<file path="src/rtl/fb_arbiter.sv">
// Frame-buffer port arbiter: shares one single-port synchronous RAM between the
// pixel-slot read pipeline (always wins) and a held-request game-logic writer.
module fb_arbiter #(
    parameter int H_RES  = 160,
    parameter int V_RES  = 120,
    parameter int ADDR_W = 15
) (
    input  logic              clk_100m,
    input  logic              rst,
    input  logic              pix_tick,
    input  logic [7:0]        rd_x,
    input  logic [6:0]        rd_y,
    input  logic              rd_active,
    output logic [7:0]        rd_data,
    output logic              rd_valid,
    input  logic              wr_req,
    input  logic [ADDR_W-1:0] wr_addr,
    input  logic [7:0]        wr_data,
    output logic              wr_ack,
    output logic [ADDR_W-1:0] mem_addr,
    output logic              mem_we,
    output logic [7:0]        mem_wdata,
    input  logic [7:0]        mem_rdata,
    output logic              overrun,
    output logic [1:0]        rd_state
);

    // Handshakes: wr_req is level-held by the writer until it sees the one-cycle
    // wr_ack (performed or dropped); rd_valid is a one-cycle strobe with no back-pressure.
    typedef enum logic [1:0] {
        IDLE    = 2'd0,
        ISSUE   = 2'd1,
        WAIT    = 2'd2,
        DELIVER = 2'd3
    } rd_state_t;

    localparam logic [31:0] FB_SIZE = 32'(H_RES * V_RES);

    rd_state_t         state;
    logic              blank;
    logic [ADDR_W-1:0] rd_lin;
    logic              rd_vis;
    logic              tick_ok;
    logic              rd_go;
    logic              wr_go;
    logic              wr_in_range;

    generate
        if (H_RES == 160) begin : g_shift_add
            assign rd_lin = (ADDR_W'(rd_y) << 7) + (ADDR_W'(rd_y) << 5) + ADDR_W'(rd_x);
        end else begin : g_generic
            assign rd_lin = ADDR_W'(32'(rd_y) * 32'(H_RES) + 32'(rd_x));
        end
    endgenerate

    // Off-screen coordinates behave exactly like a blanking slot.
    assign rd_vis      = rd_active && (32'(rd_x) < 32'(H_RES)) && (32'(rd_y) < 32'(V_RES));
    assign tick_ok     = pix_tick && ((state == IDLE) || (state == DELIVER));
    assign rd_go       = tick_ok && rd_vis;
    assign wr_go       = !rd_go && wr_req && !wr_ack;
    assign wr_in_range = 32'(wr_addr) < FB_SIZE;
    assign rd_state    = state;

    always_ff @(posedge clk_100m or posedge rst) begin
        if (rst) begin
            state     <= IDLE;
            blank     <= 1'b0;
            rd_data   <= 8'h00;
            rd_valid  <= 1'b0;
            wr_ack    <= 1'b0;
            mem_addr  <= '0;
            mem_we    <= 1'b0;
            mem_wdata <= 8'h00;
            overrun   <= 1'b0;
        end else begin
            rd_valid <= 1'b0;
            wr_ack   <= 1'b0;
            mem_we   <= 1'b0;

            if (pix_tick && ((state == ISSUE) || (state == WAIT))) begin
                overrun <= 1'b1;
            end

            // Memory port: read issue beats a write grant; a dropped write only acks.
            if (rd_go) begin
                mem_addr <= rd_lin;
            end else if (wr_go) begin
                wr_ack <= 1'b1;
                if (wr_in_range) begin
                    mem_we    <= 1'b1;
                    mem_addr  <= wr_addr;
                    mem_wdata <= wr_data;
                end
            end

            case (state)
                IDLE: begin
                    if (tick_ok) begin
                        state <= ISSUE;
                        blank <= !rd_vis;
                    end
                end
                ISSUE: begin
                    state <= WAIT;
                end
                WAIT: begin
                    // RAM output here reflects the address presented in ISSUE.
                    rd_data  <= blank ? 8'h00 : mem_rdata;
                    rd_valid <= 1'b1;
                    state    <= DELIVER;
                end
                DELIVER: begin
                    if (tick_ok) begin
                        state <= ISSUE;
                        blank <= !rd_vis;
                    end else begin
                        state <= IDLE;
                    end
                end
                default: state <= IDLE;
            endcase
        end
    end

endmodule

</file>
<file path="config.mk">
export PLATFORM = ihp-sg13g2
export DESIGN_NAME = fb_arbiter
export DESIGN_NICKNAME = d
export VERILOG_FILES = /design/src/rtl/fb_arbiter.sv
export SDC_FILE = /design/constraint.sdc
export NUM_CORES = 1
export LEC_CHECK = 0
export ABC_AREA = 1
export BUFFER_PORTS_ARGS = -buffer_cell sg13g2_buf_2
export CAP_MARGIN = 20
export CORE_AREA = 18 18 105 108
export DETAILED_ROUTE_END_ITERATION = 8
export DIE_AREA = 0 0 123 126
export PLACE_DENSITY_LB_ADDON = 0.2
export SLEW_MARGIN = 20
export SYNTH_ARGS = -nofsm -noshare
export SYNTH_HDL_FRONTEND = slang
export SYNTH_SLANG_ARGS = --single-unit
</file>
<file path="constraint.sdc">
create_clock -name clk_100m -period 1.9 [get_ports clk_100m]
set_clock_uncertainty 0.1 [all_clocks]
set_input_delay 0.38 -clock clk_100m [delete_from_list [all_inputs] [get_ports clk_100m]]
set_output_delay 0.38 -clock clk_100m [all_outputs]
set_load 0.1 [all_outputs]
</file>
==> run metrics, run 1 <==
status complete, no violations; full die area 15500 sq um; Slew headroom 91.0%; Crit path depth 15; tap cell count 0; DR pass1 iterations 4; Area growth, synth to finish 27.6%; Worst setup EP type register; clk sinks 38; row cnt 23; Critical Path Sink mem_addr[14]; die width 123 microns; placed cell area roughly 4500 sq um; sequential share of power 42.6%; Critical Path Max Stage Delay 0.17 ns; fraction of layout cells with a size suffix above 1 36.0%; register area share after synthesis ~50%; Routed Antenna Nets 0; Synth top area share 51.4%; Clk pwr share 9.4%; worst-margin pin slew 0.226 ns; max-fanout violation count 0; total power 3.80 mW; CP Class primary input to register; Worst Setup SP rd_y[0]; Max Root-Sink Buffers 2; fin crit period 1.55 ns; Final Util about three fifths; Post-CTS Hold Buffers 0; port bufs 87; CTS clock-pin slew for the worst setup and hold paths roughly 0.04 ns; pwr dens ~800 nW/um^2; Final nets 387; Routed WL 7850 microns; Warnings, synthesis 1; Leak ~210 nW; Top delay family on crit path simple AND/OR/NAND/NOR gates; Net Sw Power 1.73 mW; Final Cycle Share 81.7%; most used cell, CP nand2_2; dominant synthesized flop cell dfrbpq_1; worst reg2reg path depth 13; worst path arrival time 1.56 ns; placed cells roughly 330; largest net degree at the start of global routing 9; Final Max Slew Viols 0; CP Cell Sequence buf_2 > nand2_2 > o21ai_1 > nor2b_2 > nand2_2 > nand2_2 > nand2_2 > nand2_2 > nand2_2 > nand2_2 > nand2_2 > nand2_2 > nand3_1 > a21oi_1 > nand2b_1; slowest cell on the critical path o21ai_1; Core Area 7510 sq um; RSZ-0062 raised after global routing false; I/O pin total 88; syn_nets ~280; ant diodes 0; fin area 4620 sq um; GRT overflow 0; post-synth top area cell dfrbpq_1; class of the worst hold path register to register; Post-Route Setup TNS 0 ns; Synth area leaders dfrbpq_1 (51%), o21ai_1 (6.8%), nand2_1 (5.6%); sw frac a little under half; Cells after Synth 227; maxcap violations 0; CTS tree built; Num CTS Buffers 9; Die Y roughly 130 microns; H-tree level count 3; first-pass GRT wire length around 12000 microns; syn avg cell area 15.9 sq um; WP buf/inv 1; Clock Latency Late Sink 0.22 ns; setup repair bufs after CTS 0; Logic pwr share 48.0%; WL per Instance 23.4 microns; f_max approximately 0.64 GHz; vias in the first global route 1904; initial DRC count between 70 and 80; Synth cell types 26; Worst Hold Depth 1; startpoint of the worst register-to-register path rd_state[0]; CTS root buf buf_4; GRT Overall Usage under 10%; Worst EP required 1.91 ns; Resized Gates After CTS 0; Hold Fails Final Rpt 0; Power Internal 2.08 mW; Vias about 1800; final cell count without fillers 336; DR vias/cell between 5 and 6; Post-DP HPWL 6470 microns; DRC violations left 0; Setup Viol. Count Final 0; Worst VDD drop 3820 uV; commonest cells in the netlist dfrbpq_1 (38), nand2_1 (28), o21ai_1 (27); initial antenna violation count 0; Worst R2R End mem_addr[5]; Synth Cell Area between 3000 and 4000 sq um; count leader, synth dfrbpq_1; register bit total from synthesis 38; Initial Util between 40% and 50%; Startpoint Class primary input; CP Max Fanout 4; R2R Setup Slk 0.37 ns; GP Congestion 0.541
==> cell usage in the layout, fill, tap and decap left out, types with 9 or more instances in the layout <==
| master | count |
|---|---|
| nand2b_1 | 16 |
| dfrbpq_1 | 38 |
| nand2_2 | 12 |
| nand2_1 | 28 |
| a21oi_1 | 13 |
| nand3_1 | 15 |
| buf_1 | 15 |
| inv_1 | 27 |
| buf_4 | 9 |
| buf_2 | 89 |
| o21ai_1 | 27 |
==> sequential cells by signal (all words and copies together), names as in the netlist <==
signal / flops
rd_data: 8
mem_wdata: 8
mem_addr: 15
rd_valid: 1
rd_state: 2
wr_ack: 1
blank: 1
overrun: 1
mem_we: 1
==> how the worst min path moves through the flow <==
stage	from	end	slack [ns]
5_1_grt	wr_ack	wr_ack	0.20
3_3_place_gp	wr_ack	wr_ack	0.17
4_1_cts	wr_ack	wr_ack	0.19
3_5_place_dp	wr_ack	wr_ack	0.17
6_report	wr_ack	wr_ack	0.18
2_1_floorplan	blank	blank	0.27
==> worst register-to-register path: stages, from the launching register on <==
cell and delay, ns:
dfrbpq_1 0.20, inv_2 0.04, nand2_2 0.05, inv_4 0.03, nor2_2 0.05, inv_2 0.04
nor2_2 0.10, nand2_2 0.13, inv_2 0.07, buf_1 0.17, buf_1 0.17, nand3_1 0.09
a21oi_1 0.10, a21o_1 0.08
==> cells by family (layout without fill, tap and decap cells) <==
kind of cell,after synthesis,count (layout),share of synthesized area [%]
compound gates,46,46,12.1
buf+inv,36,145,6.62
simple gates,88,88,21.5
xor+xnor,11,11,4.41
mux,8,8,4.01
flops,38,38,51.4
==> power by group through the flow <==
stage | combinational, mW | clock (mW) | sequential, mW
after floorplan | 0.364 | 0 | 2.71
after global placement | 1.82 | 0 | 1.63
after detailed placement | 1.83 | 0 | 1.64
after CTS | 1.84 | 0.370 | 1.63
after global routing | 1.91 | 0.397 | 1.65
final | 1.83 | 0.356 | 1.62
==> metrics by stage <==
stage / hold WS [ns] / worst slack (ns)
5_1_grt: 0.205 / 0.207
4_1_cts: 0.188 / 0.362
6_report: 0.181 / 0.348
2_1_floorplan: 0.266 / 0.225
3_5_place_dp: 0.175 / 0.123
3_3_place_gp: 0.168 / 0.155
==> per-layer routing <==
layer	vias up	GRT usage [%]	wire length (microns)	share of wire, %
Metal2	787	17.8	4280	55
Metal4	0	0	59	0.75
Metal3	12	11.7	3510	45
Metal1	981	-	-	-
Metal5	-	0	0	0
==> final cells by class <==
type / instances / area [sq um]
clock inverter: 2 / 10.9
clock buffer: 9 / 131
timing repair buffer: 104 / 916
sequential: 38 / 1860
fill: 399 / 2890
inverter: 30 / 180
multi-input combinational: 153 / 1520
Power figures use the tool's default switching activity.
==> inputs of run 2 (changes only) <==
- ABC_AREA: 1 -> 0
- CORE_AREA: 18 18 105 108 -> 18 18 113 116
- DIE_AREA: 0 0 123 126 -> 0 0 131 134
- clock period: 1.9 -> 1.3 ns (I/O delays scaled with it)
==> run metrics, run 2 <==
status complete, no violations; Die Y 134 microns; Worst R2R End overrun; Routed WL 8810 microns; Cells after Synth 244; GRT overflow 0; fin crit period 1.28 ns; largest net degree at the start of global routing 9; maxcap violations 0; most used cell, CP buf_1; slowest cell on the critical path dfrbpq_2; WL per Instance 21.7 microns; DP Worst Slack -0.131 ns; clk sinks 38; ant diodes 0; WP buf/inv 8; Setup Viol. Count Final 0; CP Cell Sequence xor2_1 > buf_1 > buf_1 > buf_1 > buf_1 > buf_1 > buf_1 > buf_1 > buf_1 > a21o_1; GRT Overall Usage under 10%; pwr dens 1060 nW/um^2; Hold Fails Final Rpt 0; worst path arrival time 1.29 ns; Max Root-Sink Buffers 2; CP Class register to register; startpoint of the worst register-to-register path rd_state[1]; WHS Endpoint wr_ack; Worst Hold Depth 3; Top reg by flops mem_addr; Metal4 WL post-DR 175 microns; Final Max Slew Viols 0; Core Area 8940 sq um; Area growth, synth to finish 35.6%; Critical Path Max Stage Delay between 0.2 and 0.25 ns; Worst VDD drop roughly 26000 uV; Vias 2173; Fill cells between 400 and 500; CTS root buf buf_4; Top Registers mem_addr x15, mem_wdata x8, rd_data x8; Routed Antenna Nets 0; worst reg2reg path depth 10; dominant synthesized flop cell dfrbpq_1; first-pass GRT wire length 14000 microns; Post-DP HPWL 7230 microns; Final Cycle Share 98.5%; Synth top area share roughly 46%; register bit total from synthesis 38; register area share after synthesis a little under half; Synth cell types 31; worst setup margin 0.0193 ns; Num CTS Buffers 9; commonest non-fill, non-tap cell in the layout buf_2; vias in the first global route ~2300; DR vias/cell 5.35; Clock Latency Late Sink 0.22 ns; Worst setup EP type register; H-tree level count 3; fin area about 5400 sq um; count leader, synth dfrbpq_1; placed cell area 5210 sq um; R2R Setup Slk 0.02 ns; DR pass1 iterations 4; Worst EP required 1.31 ns; CP Max Fanout 4; Worst Min Path Start wr_req; Warnings, synthesis 1; Final nets about 450; DRC violations left 0; Synth area leaders dfrbpq_1 (46%), mux2_1 (8.6%), o21ai_1 (6.1%); I/O pin total 88; fraction of layout cells with a size suffix above 1 28.6%; DRT Metal2 WL between 4000 and 5000 microns; tap cell count 0; Resized Gates After CTS 0; full die area 17600 sq um; Top delay family on crit path buffers and inverters; Leak 249 nW; die width 131 microns; GP Congestion 0.526; Synth Cell Area 4020 sq um; syn avg cell area between 15 and 20 sq um; syn_nets 295; max-fanout violation count 0; post-synth top area cell dfrbpq_1; commonest cells in the netlist dfrbpq_1 (38), o21ai_1 (27), nand2_1 (20); Initial Util 45.0%; CTS clock-pin slew for the worst setup and hold paths ~0.05 ns; row cnt 25; initial DRC count 166; f_max approximately 0.78 GHz; Startpoint Class register; CTS tree built; worst-margin pin slew approximately 0.24 ns; class of the worst hold path primary input to register; port bufs 87; Largest register FFs 15; Metal3 WL about 3800 microns; most frequent cells in the layout buf_2 (93), buf_1 (69), dfrbpq_1 (36); initial antenna violation count 0; Slew headroom 90.3%
run 2: layout make-up:
cell class | instances | area, sq um | area share (%)
flip-flops and latches | 38 | 1870 | 34.2
inverters | 14 | 78.0 | 1.43
clock inverters | 2 | 10.9 | 0.200
repair buffers | 163 | 1450 | 26.6
clock buffers | 14 | 167 | 3.06
multi-input cells | 175 | 1880 | 34.5
run 2: power breakdown:
group | total [mW] | switching, mW | internal [mW]
registers | 2.35 | 0.151 | 2.20
clock network | 0.573 | 0.272 | 0.301
logic | 2.85 | 2.08 | 0.775
run 2: worst max-delay path by stage:
| stage | start | to | slack [ns] | cells after the start |
|---|---|---|---|---|
| floorplan | rd_state[0] | mem_addr[14] | -0.08 | 8 |
| global placement | rd_y[2] | mem_addr[14] | -0.12 | 7 |
| detailed placement | rd_y[2] | mem_addr[14] | -0.13 | 7 |
| CTS | rd_state[0] | mem_wdata[3] | 0.07 | 8 |
| global route | rd_state[1] | overrun | -0.07 | 10 |
| finish | rd_state[1] | overrun | 0.02 | 10 |
run 2: stage by stage:
stage / cells / total power [mW] / TNS, ns / util [%] / hold slack [ns]
2_1_floorplan: 244 / 4.48 / -0.928 / - / 0.233
3_3_place_gp: 381 / 5.10 / -1.13 / 58.3 / 0.172
3_5_place_dp: 381 / 5.12 / -1.46 / 58.3 / 0.176
4_1_cts: 397 / 5.70 / 0 / 60.2 / 0.0852
5_1_grt: 406 / 6.05 / -0.167 / 61.0 / 0.0782
6_report: 406 / 5.77 / 0 / 61.0 / 0.0897
run 2: what timing repair did:
action,4_1_cts,5_1_grt
setup buffers,0,9
setup endpoints to repair,0,13
hold endpoints to repair,0,0
hold buffers,0,0
run 2: kinds of logic after synthesis:
logic type / Yosys count / synth area share [%]
XOR/XNOR: 16 / 5.78
flip-flops: 38 / 46.3
multiplexers: 19 / 8.58
AND/OR/NAND/NOR: 83 / 18.2
buffers and inverters: 31 / 7.00
AO/OA/AOI/OAI: 57 / 14.1
run 2: worst reg2reg max path, stage delays in order, from the launching register on:
cell and delay, ns:
dfrbpq_2 0.21, xor2_1 0.16, buf_1 0.11, buf_1 0.07, buf_1 0.06, buf_1 0.07, buf_1 0.07, buf_1 0.07
buf_1 0.07, buf_1 0.07, a21o_1 0.10
run 2: metal layers:
| metal | GRT usage (%) | part of all wire [%] | up-vias |
|---|---|---|---|
| Metal1 | - | - | 1188 |
| Metal2 | 19.1 | 55 | 958 |
| Metal3 | 10.4 | 43 | 27 |
| Metal4 | 0 | 2.0 | 0 |
| Metal5 | 0 | 0 | - |
==> inputs of run 3 (changes only) <==
- ABC_AREA: 0 -> 1
- CORE_AREA: 18 18 113 116 -> 18 18 101 104
- CTS_BUF_LIST: unset -> sg13g2_buf_16
- DIE_AREA: 0 0 131 134 -> 0 0 119 122
- clock period: 1.3 -> 1.55 ns (I/O delays scaled with it)
==> run metrics, run 3 (same netlist as run 1, synthesis figures left out) <==
Clk pwr share a little over a fifth; status complete, no violations; commonest non-fill, non-tap cell in the layout buf_2; GRT Overall Usage 8.27%; DR vias/cell 5.18; class of the worst hold path register to register; CP Cell Sequence buf_2 > inv_1 > buf_1 > o21ai_1 > a21oi_1 > nand2_2 > inv_2 > nor3_2 > nand2_2 > buf_1 > buf_4 > mux2_1; Critical Path Max Stage Delay between 0.15 and 0.2 ns; Area growth, synth to finish 41.3%; maxcap violations 0; CTS tree built; I/O pin total 88; Slew headroom between 90% and 100%; Logic pwr share 41.6%; vias in the first global route 1920; Top delay family on crit path buffers and inverters; Final nets 409; Post-DP HPWL 6670 microns; fin crit period approximately 1.5 ns; GP Congestion 0.537; Hold Fails Final Rpt 0; die width 119 microns; H-tree level count 3; Power Internal 3.21 mW; CP Class primary input to register; Num CTS Buffers 9; Top Registers mem_addr x15, mem_wdata x8, rd_data x8; Routed Antenna Nets 0; Clock Latency Late Sink 0.16 ns; worst-margin pin slew 0.232 ns; Top reg by flops mem_addr; Routed WL 8500 microns; ant diodes 0; sequential share of power 36.8%; tap cell count 0; slowest cell on the critical path mux2_1; Final Util roughly 74%; Final Cycle Share 97.1%; Vias 1882; initial DRC count 110; fraction of layout cells with a size suffix above 1 a little over a third; fin area 5110 sq um; Worst VDD drop approximately 17000 uV; Leak 149 nW; Worst Min Path Start wr_ack; port bufs 87; clk sinks 38; DRC violations left 0; GRT overflow 0; CTS clock-pin slew for the worst setup and hold paths around 0.020 ns; row cnt 22; Worst EP required around 1.5 ns; first-pass GRT wire length 12800 microns; WP buf/inv 6; sw frac ~41%; full die area 14500 sq um; most frequent cells in the layout buf_2 (90), dfrbpq_1 (36), buf_1 (35); startpoint of the worst register-to-register path rd_state[0]; Worst setup EP type register; placed cell area 4630 sq um; Net Sw Power 2.27 mW; Final Max Slew Viols 0; DR pass1 iterations 5; worst hold slack roughly 0.18 ns; max-fanout violation count 0; f_max 0.665 GHz; Initial Util a little over half; Largest register FFs 15; Setup Viol. Count Final 0; pwr dens approximately 1100 nW/um^2; Worst Setup SP rd_x[7]; largest net degree at the start of global routing 9; CP Max Fanout 8; Startpoint Class primary input; WL per Instance 23.4 microns; initial antenna violation count 0; CTS root buf buf_16; Max Root-Sink Buffers 2; Core Area 6870 sq um; worst path arrival time 1.44 ns; Die Y 122 microns
-- run 3: cell types whose count changed in the layout (fill, tap and decap cells not counted), moves of 8 or more --
cell     change
buf_1       -34
buf_16       +9
buf_4        -8
inv_1       +16
mux2_1      -11
nand2_2     +14
nand3_1     +11
nor3_1      -10
-- run 3: area by class of cell --
cell class / count / area [sq um]
Clock inverter: 7 / 38.1
Timing Repair Buffer: 126 / 1090
Clock buffer: 9 / 408
Fill cell: 326 / 1750
Sequential cell: 38 / 1870
Multi-Input combinational cell: 153 / 1530
Inverter: 30 / 181
-- run 3: final timing paths --
kind / end / slack (ns) / depth (start not counted)
setup / recovery: mem_wdata[5] / 0.05 / 12
hold / removal: wr_ack / 0.18 / 1
setup reg to reg: mem_wdata[5] / 0.10 / 13
hold reg to reg: wr_ack / 0.18 / 1
max in group asynchronous: rd_data[5] / 0.62 / 4
min in group asynchronous: mem_wdata[2] / 0.39 / 2
-- run 3: metal layers --
metal | up-vias | wire, microns | GRT usage [%]
Metal1 | 1038 | - | -
Metal2 | 811 | 5000 | 23.4
Metal3 | 33 | 3320 | 11.4
Metal4 | 0 | 181 | 0
Metal5 | - | 0 | 0
-- run 3: per-stage QoR --
step / instances / worst slack, ns / total power [mW] / setup TNS [ns]
2_1_floorplan: 227 / 0.0417 / 3.77 / 0
3_3_place_gp: 345 / -0.0229 / 4.25 / -0.115
3_5_place_dp: 345 / -0.0858 / 4.29 / -0.768
4_1_cts: 361 / 0.0756 / 5.50 / 0
5_1_grt: 363 / -0.00460 / 5.68 / -0.00787
6_report: 363 / 0.0453 / 5.48 / 0
-- run 3: power by group through the flow --
| stage | clock network, mW | logic (mW) | registers [mW] |
|---|---|---|---|
| finish | 1.18 | 2.28 | 2.01 |
| global route | 1.23 | 2.40 | 2.04 |
| CTS | 1.19 | 2.29 | 2.02 |
| detailed placement | 0 | 2.27 | 2.02 |
| global placement | 0 | 2.25 | 2.01 |
| floorplan | 0 | 0.445 | 3.32 |
-- run 3: what timing repair did --
action                                 CTS  global route
setup endpoints to repair                0             5
resized for setup                        0             6
hold buffers                             0             0
endpoints found under the hold margin    0             0
setup buffers                            0             2
